===== src/rtl/tt_um_customalu.sv =====
// tt_um_customalu: 16-opcode 4-bit ALU with one registered 8-bit result.
// A = ui_in[3:0], B = ui_in[7:4], opcode = uio_in[3:0]. The result settles
// combinationally and is captured on every rising clk edge. The uio bus is
// tied off as inputs only.
module tt_um_customalu (
  input  logic       clk,
  input  logic       rst_n,
  input  logic       ena,
  input  logic [7:0] ui_in,
  input  logic [7:0] uio_in,
  output logic [7:0] uo_out,
  output logic [7:0] uio_out,
  output logic [7:0] uio_oe
);

  // Opcode encoding
  localparam logic [3:0] OP_ADD = 4'b0000;
  localparam logic [3:0] OP_SUB = 4'b0001;
  localparam logic [3:0] OP_MUL = 4'b0010;
  localparam logic [3:0] OP_DIV = 4'b0011;
  localparam logic [3:0] OP_ROL = 4'b0100;
  localparam logic [3:0] OP_ROR = 4'b0101;
  localparam logic [3:0] OP_PEN = 4'b0110;
  localparam logic [3:0] OP_GRY = 4'b0111;
  localparam logic [3:0] OP_MAJ = 4'b1000;
  localparam logic [3:0] OP_PAR = 4'b1001;
  localparam logic [3:0] OP_AND = 4'b1010;
  localparam logic [3:0] OP_OR  = 4'b1011;
  localparam logic [3:0] OP_NOT = 4'b1100;
  localparam logic [3:0] OP_XOR = 4'b1101;
  localparam logic [3:0] OP_GT  = 4'b1110;
  localparam logic [3:0] OP_EQ  = 4'b1111;

  logic [3:0] op_a;
  logic [3:0] op_b;
  logic [3:0] opcode;

  assign op_a   = ui_in[3:0];
  assign op_b   = ui_in[7:4];
  assign opcode = uio_in[3:0];

  // ena and the upper uio inputs have no functional effect.
  logic unused_ok;
  assign unused_ok = &{1'b0, ena, uio_in[7:4]};

  // ---------------------------------------------------------------------------
  // Per-operation datapaths, all evaluated in parallel and muxed by opcode.
  // ---------------------------------------------------------------------------
  logic [4:0] add_res;
  logic [7:0] sub_res;
  logic [7:0] mul_res;
  logic [7:0] div_res;
  logic [3:0] rol_res;
  logic [3:0] ror_res;
  logic [2:0] pen_res;
  logic [3:0] gray_res;
  logic       maj_res;
  logic       par_res;
  logic       gt_res;
  logic       eq_res;

  assign add_res = {1'b0, op_a} + {1'b0, op_b};
  assign sub_res = {4'h0, op_a} - {4'h0, op_b};
  assign mul_res = {4'h0, op_a} * {4'h0, op_b};
  assign rol_res = {op_a[2:0], op_a[3]};
  assign ror_res = {op_a[0], op_a[3:1]};
  assign par_res = ^op_a;
  assign gt_res  = (op_a > op_b);
  assign eq_res  = (op_a == op_b);

  // Gray code: each bit is the XOR with its upper neighbour; the MSB passes.
  generate
    for (genvar gi = 0; gi < 3; gi++) begin : g_gray
      assign gray_res[gi] = op_a[gi] ^ op_a[gi+1];
    end
  endgenerate
  assign gray_res[3] = op_a[3];

  // Divider: quotient in the low nibble, remainder in the high nibble.
  // A zero divisor never reaches the divide operators and reports all ones.
  logic [3:0] quot;
  logic [3:0] rem;
  always_comb begin
    quot = 4'h0;
    rem  = 4'h0;
    if (op_b != 4'h0) begin
      quot = op_a / op_b;
      rem  = op_a % op_b;
    end
  end
  assign div_res = (op_b == 4'h0) ? 8'hFF : {rem, quot};

  // Priority encoder: index of the highest set bit of A, plus a valid flag.
  always_comb begin
    pen_res = 3'b000;
    if (op_a[3])      pen_res = 3'b111;
    else if (op_a[2]) pen_res = 3'b110;
    else if (op_a[1]) pen_res = 3'b101;
    else if (op_a[0]) pen_res = 3'b100;
  end

  // Majority over all eight operand bits; a 4-of-8 tie is not a majority.
  logic [7:0] maj_bits;
  logic [3:0] ones_cnt;
  assign maj_bits = {op_b, op_a};
  always_comb begin
    ones_cnt = 4'h0;
    for (int i = 0; i < 8; i++) begin
      ones_cnt = ones_cnt + {3'b000, maj_bits[i]};
    end
  end
  assign maj_res = (ones_cnt >= 4'd5);

  // ---------------------------------------------------------------------------
  // Result select; bits not driven by an operation stay zero.
  // ---------------------------------------------------------------------------
  logic [7:0] result_next;
  logic [7:0] result_reg;

  // Opcode mux feeding the output register.
  always_comb begin
    result_next = 8'h00;
    case (opcode)
      OP_ADD: result_next = {3'b000, add_res};
      OP_SUB: result_next = sub_res;
      OP_MUL: result_next = mul_res;
      OP_DIV: result_next = div_res;
      OP_ROL: result_next = {4'h0, rol_res};
      OP_ROR: result_next = {4'h0, ror_res};
      OP_PEN: result_next = {5'b00000, pen_res};
      OP_GRY: result_next = {4'h0, gray_res};
      OP_MAJ: result_next = {7'b0000000, maj_res};
      OP_PAR: result_next = {7'b0000000, par_res};
      OP_AND: result_next = {4'h0, op_a & op_b};
      OP_OR:  result_next = {4'h0, op_a | op_b};
      OP_NOT: result_next = {4'h0, ~op_a};
      OP_XOR: result_next = {4'h0, op_a ^ op_b};
      OP_GT:  result_next = {7'b0000000, gt_res};
      OP_EQ:  result_next = {7'b0000000, eq_res};
      default: result_next = 8'h00;
    endcase
  end

  // Output register: cleared by synchronous reset, otherwise loads every edge.
  always_ff @(posedge clk) begin
    if (!rst_n) begin
      result_reg <= 8'h00;
    end else begin
      result_reg <= result_next;
    end
  end

  assign uo_out  = result_reg;
  assign uio_out = 8'h00;
  assign uio_oe  = 8'h00;

endmodule


===== config.mk =====
export PLATFORM = ihp-sg13g2
export DESIGN_NAME = tt_um_customalu
export DESIGN_NICKNAME = d
export VERILOG_FILES = /design/src/rtl/tt_um_customalu.sv
export SDC_FILE = /design/constraint.sdc
export NUM_CORES = 1
export LEC_CHECK = 0
export BUFFER_PORTS_ARGS = -buffer_cell sg13g2_buf_2
export CAP_MARGIN = 20
export CORE_ASPECT_RATIO = 2
export CORE_MARGIN = 25
export CORE_UTILIZATION = 45
export DETAILED_ROUTE_END_ITERATION = 16
export GPL_TIMING_DRIVEN = 0
export PLACE_DENSITY = 0.64
export SYNTH_ARGS = -nofsm -noshare
export SYNTH_HDL_FRONTEND = slang
export SYNTH_SLANG_ARGS = --single-unit
export TNS_END_PERCENT = 50

===== constraint.sdc =====
create_clock -name clk -period 3.5 [get_ports clk]
set_clock_uncertainty 0.1 [all_clocks]
set_input_delay 0.175 -clock clk [delete_from_list [all_inputs] [get_ports clk]]
set_output_delay 0.175 -clock clk [all_outputs]
set_load 0.005 [all_outputs]

[Yosys cells after proc, flatten, opt, wreduce, memory -nomap -nowiden]
Index checks and enable logic that the tools add are counted.
Cells by class
  reduce and logical (&&, ||, !) cells: 4
  bitwise logic cells: 7
  multiply operators: 1
  eq/ne operators: 16
  add/subtract/negate cells: 9
  order comparisons: 2
  div/mod/pow operators: 2
  muxes and demuxes: 8
Operators by type and width (number)
  case mux 8 bit (16 select lines): 1
  == test 4 bit (second input constant): 8
  adder 4 x 1 -> 4 bit: 4
  == test 4 x 3 -> 1 bit (second input constant): 4
  two-way mux 3 bit: 4
  == test 4 x 2 -> 1 bit (second input constant): 2
  zero test 4 bit: 2
  multiplier 4 x 4 -> 8 bit: 1
  two-way mux 4 bit: 2
  two-way mux 8 bit: 1
  adder 4 x 4 -> 5 bit: 1
  subtractor 4 x 4 -> 5 bit: 1
  adder 3 x 1 -> 4 bit: 1
  AND 4 bit: 1
  divider 4 x 4 -> 4 bit: 1
  == test 4 x 1 -> 1 bit (second input constant): 1
  == test 4 bit: 1
  greater-or-equal comparator 4 x 3 -> 1 bit (second input constant): 1
  greater-than comparator 4 bit: 1
  modulo 4 x 4 -> 4 bit: 1
  inverter 4 bit: 1
  bitwise OR 4 bit: 1
  nonzero test 4 bit: 1
  XOR reduction 4 bit: 1
  4 further kinds: 6
Storage, ports and cells
  bits of input ports: 19
  logic and storage cells: 50
  output and inout port bits: 24
  flip-flop bits (word level): 8

[Logic depth before layout (Yosys ltp)]
  word-level depth: 9
  mapped depth: 13
  gate-level depth less buffers: 9

[Worst setup path after synthesis]
No wires, ideal clock.
  path type: in2reg
  from: input ui_in[7]
  to: register result_reg[5] (netlist: uo_out[5])
  path buffers: 3
  data required time: 3274 ps
  arrival time: 1421 ps
  stages on the path: 12
  path slack: 1853 ps
  setup time: 126 ps
  cell sequence: buf_8 or2_1 buf_4 o21ai_1 a22oi_1 or3_1 buf_4 a221oi_1 or4_1 nor4_2 nor4_2 a21oi_1
Between the ends
  word-level cells in the longest chain between the ends: 4
  elaborated cells between the ends (all ways): 8
  classes of those cells: add/sub: 1; mul: 1; div: 1; mux: 3; reduce/logical: 2
Ends and longest elaborated chain
  start: declaration: RTL line 9  | input logic [7:0] ui_in,
  modulo 4 x 4 -> 4 bit or nonzero test 4 bit (tied branches): RTL line 88, 86
  two-way mux 4 bit: RTL line 86  | if (op_b != 4'h0) begin
  two-way mux 8 bit: RTL line 91  | assign div_res = (op_b == 4'h0) ? 8'hFF : {rem, quot};
  case mux 8 bit (16 select lines) *: RTL line 123  | case (opcode)
  end signal: assignment: RTL line 149  | result_reg <= result_next;
  end: declaration: RTL line 118  | logic [7:0] result_reg;
Mark *: on every way between the ends. The rest lies on a longest branch, timed or not.
A chain may end at the register's enable or synchronous reset.

[Worst setup path in the final report]
  from: input ui_in[1]
  to: register result_reg[2] (netlist: uo_out[2])
Between the ends
  word-level cells in the longest chain between the ends: 4
  elaborated cells between the ends (all ways): 10
  classes of those cells: add/sub: 2; mul: 1; div: 1; mux: 6
Ends and longest elaborated chain (RTL line)
  divider 4 x 4 -> 4 bit or two-way mux 3 bit (tied branches): 87, 98
  two-way mux 4 bit or two-way mux 3 bit (tied branches): 86, 97
  two-way mux 8 bit or two-way mux 3 bit (tied branches): 91, 96
  case mux 8 bit (16 select lines) *: 123
Marked as above.

==> results.py <==
metrics = {
    "synth": {
        "yosys_warnings": 1,
        "synth_cell_types": 34,
        "synth_area_um2": 4780,
        "avgSynthCellArea_um2": 10.4,
        "ys_top_cells_by_area": "o21ai_1 11%, a21oi_1 8.4%, dfrbpq_1 8.2%, nand2_1 7.4%, nor2_1 6.2%",
        "synth_area_leader_cell": "o21ai_1",
        "synth_common_cells": "56 x o21ai_1, 49 x nand2_1, 44 x a21oi_1, 41 x nor2_1, 34 x buf_1",
        "synth_seq_area_share_pct": 8.21,
        "synthFlopType": "dfrbpq_1",
        "syn_inst": 461,
        "ys_ff_latch": 8,
        "yosysTopAreaCellShare_pct": 10.6,
        "yosysMostFrequentCell": "o21ai_1",
    },
    "power": {
        "irDropWorstVdd_v": 0.000891,
        "intPower_mw": 0.291,
        "p_sw_share_pct": 38.8,
        "comb_power_share_pct": 54.0,
        "sequentialPowerShare_pct": 27.6,
        "power_mw": 0.476,
        "power_density_nw_per_um2": 87.9,
        "total_leakage_power_nw": 319,
        "clkPwrFrac_pct": 18.3,
        "p_sw_mw": 0.185,
    },
    "setup_path": {
        "critPathRequiredTime_ns": 3.40,
        "endpoint_kind": "flop",
        "cpPeakStageDelay_ns": 0.21,
        "path_max_fanout": 8,
        "crit_type": "primary input to flop",
        "worst_ep_arrival_time_ns": 2.21,
        "crit_path_start_kind": "primary input",
        "crit_chain": "buf_4, buf_8, buf_1, buf_4, buf_1, buf_2, buf_1, xor2_1, a221oi_1, inv_1, a22oi_1, xor2_1, o21ai_1, a221oi_1, a21oi_1",
        "slowest_stage": "buf_1",
        "critPathMostFrequentCell": "buf_1",
    },
    "detailed_routing": {
        "top_layer": "Metal5",
        "drt-initial-drc-count": 428,
        "routed_wl_mm": 16.3,
        "wl_metal2_mm": 7.20,
        "wl_per_cell_um": 30.2,
        "final_antenna_net_count": 0,
        "vias_per_cell": 7.14,
        "first_pass_iters": 5,
        "via_count": 3843,
        "wl_metal4_mm": 3.88,
        "drc": 0,
        "wl_metal3_mm": 5.16,
    },
    "grt": {
        "grt-ovfl-total": 0,
        "grt_max_degree": 9,
        "grt_usage_pct": 9.04,
        "grt_pass1_vias": 3455,
        "grt_pass1_wl_mm": 24.3,
        "antenna_found_initial": 0,
    },
    "die": {
        "die_w_um": 123,
        "die_h_um": 196,
        "io_pins": 43,
        "tap_cells": 0,
        "core_area_um2": 10300,
        "start_util_pct": 46.2,
        "dieArea_um2": 24000,
        "row_count": 38,
    },
    "finish": {
        "fillCellCount": 688,
        "largest_register_ffs": 8,
        "final_nets": 559,
        "instances_no_fill": 538,
        "finish.utilization_pct": 52.4,
        "diodes": 0,
        "drive_gt1_share_pct": 9.67,
        "final_cell_area_um2": 5420,
        "area_growth_pct": 13.4,
    },
    "run_status": {
        "status": "finished clean",
    },
    "clock_tree": {
        "clk_pin_slew_ns": 0.02,
        "cts-resized-gates": 0,
        "cts_setup_buffers": 0,
        "cts_root_buffer": "buf_8",
        "htreeDepth": 1,
        "numCtsBuffers": 3,
        "cts_buffer_depth": 2,
        "cts_hold_buf": 0,
        "tritoncts": "done",
        "clock-sinks": 8,
    },
    "placement": {
        "io_buffers": 18,
        "place_congestion": 0.545,
        "place_hpwl_mm": 13.9,
        "placed_area_um2": 5350,
        "dp.cells": 535,
        "place_ws_ns": 1.14,
    },
    "worst_hold_path": {
        "hold_class": "primary input to flop",
        "min_to": "uo_out[1]",
        "hold_start": "rst_n",
        "hold_depth": 3,
    },
    "sta": {
        "max_slew_margin_pct": 84.5,
        "setup_viol": 0,
        "worst_slack_ns": 1.19,
        "setup_tns_ns": 0,
        "finalCritPeriodShare_pct": 66.1,
        "whs_ns": 0.130,
        "rsz0062_at_grt": "no",
        "min_period_ns": 2.31,
        "drv_fanout": 0,
        "final_max_slew_viol_count": 0,
        "finalHoldViolCount": 0,
        "tightest_slew_ns": 0.388,
        "clock.fmax_mhz": 432,
    },
    "run": {
        "drv_cap": 0,
    },
}
[cells by family after synthesis]
group	after synthesis	share of synthesized area, %
buffers and inverters	75	13.3
multiplexers	6	2.28
flip-flops	8	8.21
XOR/XNOR	26	7.90
other	2	0.304
AO/OA/AOI/OAI	137	28.9
AND/OR/NAND/NOR	207	39.1
[per-layer routing]
metal   track usage, %  vias up
Metal5               0        -
Metal4            4.70       10
Metal3            9.34      373
Metal2            24.6     1716
Metal1               -     1744
[how the worst max path moves through the flow]
stage	start	endpoint	slack, ns	cells past startpoint
detailed placement	ui_in[4]	uo_out[5]	1.14	14
floorplan	ui_in[7]	uo_out[5]	1.85	12
CTS	ui_in[4]	uo_out[5]	1.26	14
global placement	ui_in[3]	uo_out[5]	1.43	11
global route	ui_in[4]	uo_out[5]	1.08	14
finish	ui_in[1]	uo_out[2]	1.19	15
[cell usage in the layout (no fill, tap or decap), types with 6 or more instances in the layout]
| master | instances |
|---|---|
| dfrbpq_1 | 8 |
| a21oi_1 | 44 |
| mux2_1 | 6 |
| buf_4 | 6 |
| tielo | 16 |
| xor2_1 | 9 |
| a21o_1 | 8 |
| xnor2_1 | 17 |
| or3_1 | 6 |
| and2_1 | 14 |
| nand3_1 | 20 |
| buf_8 | 6 |
| nor3_1 | 23 |
| or2_1 | 12 |
| a22oi_1 | 13 |
| nand4_1 | 6 |
| nand2b_1 | 8 |
| a221oi_1 | 16 |
| buf_1 | 68 |
| o21ai_1 | 56 |
| tiehi | 8 |
| nor2b_1 | 6 |
| nor2_1 | 41 |
| inv_1 | 15 |
| nand2_1 | 49 |
| buf_2 | 32 |
[power by group through the flow]
stage | logic (mW) | clock network (mW) | registers (mW)
6_report | 0.257 | 0.0873 | 0.131
2_1_floorplan | 0.175 | 0 | 0.133
5_1_grt | 0.278 | 0.0919 | 0.132
3_3_place_gp | 0.234 | 0 | 0.132
3_5_place_dp | 0.248 | 0 | 0.132
4_1_cts | 0.249 | 0.0893 | 0.131
[worst max-delay path, delay by kind of cell]
kind / cells / cell delay (ns)
compound gates: 5 / 0.56
xor+xnor: 2 / 0.34
buf+inv: 8 / 1.13
[cell type report]
class | instances | area (um^2) | area share, %
Multi-Input combinational cell | 376 | 3730 | 68.9
Buffer | 57 | 532 | 9.82
Timing Repair Buffer | 52 | 410 | 7.57
Sequential cell | 8 | 392 | 7.24
Tie cell | 24 | 174 | 3.22
Inverter | 18 | 103 | 1.91
Clock buffer | 3 | 70.8 | 1.31
Power figures use the tool's default switching activity.
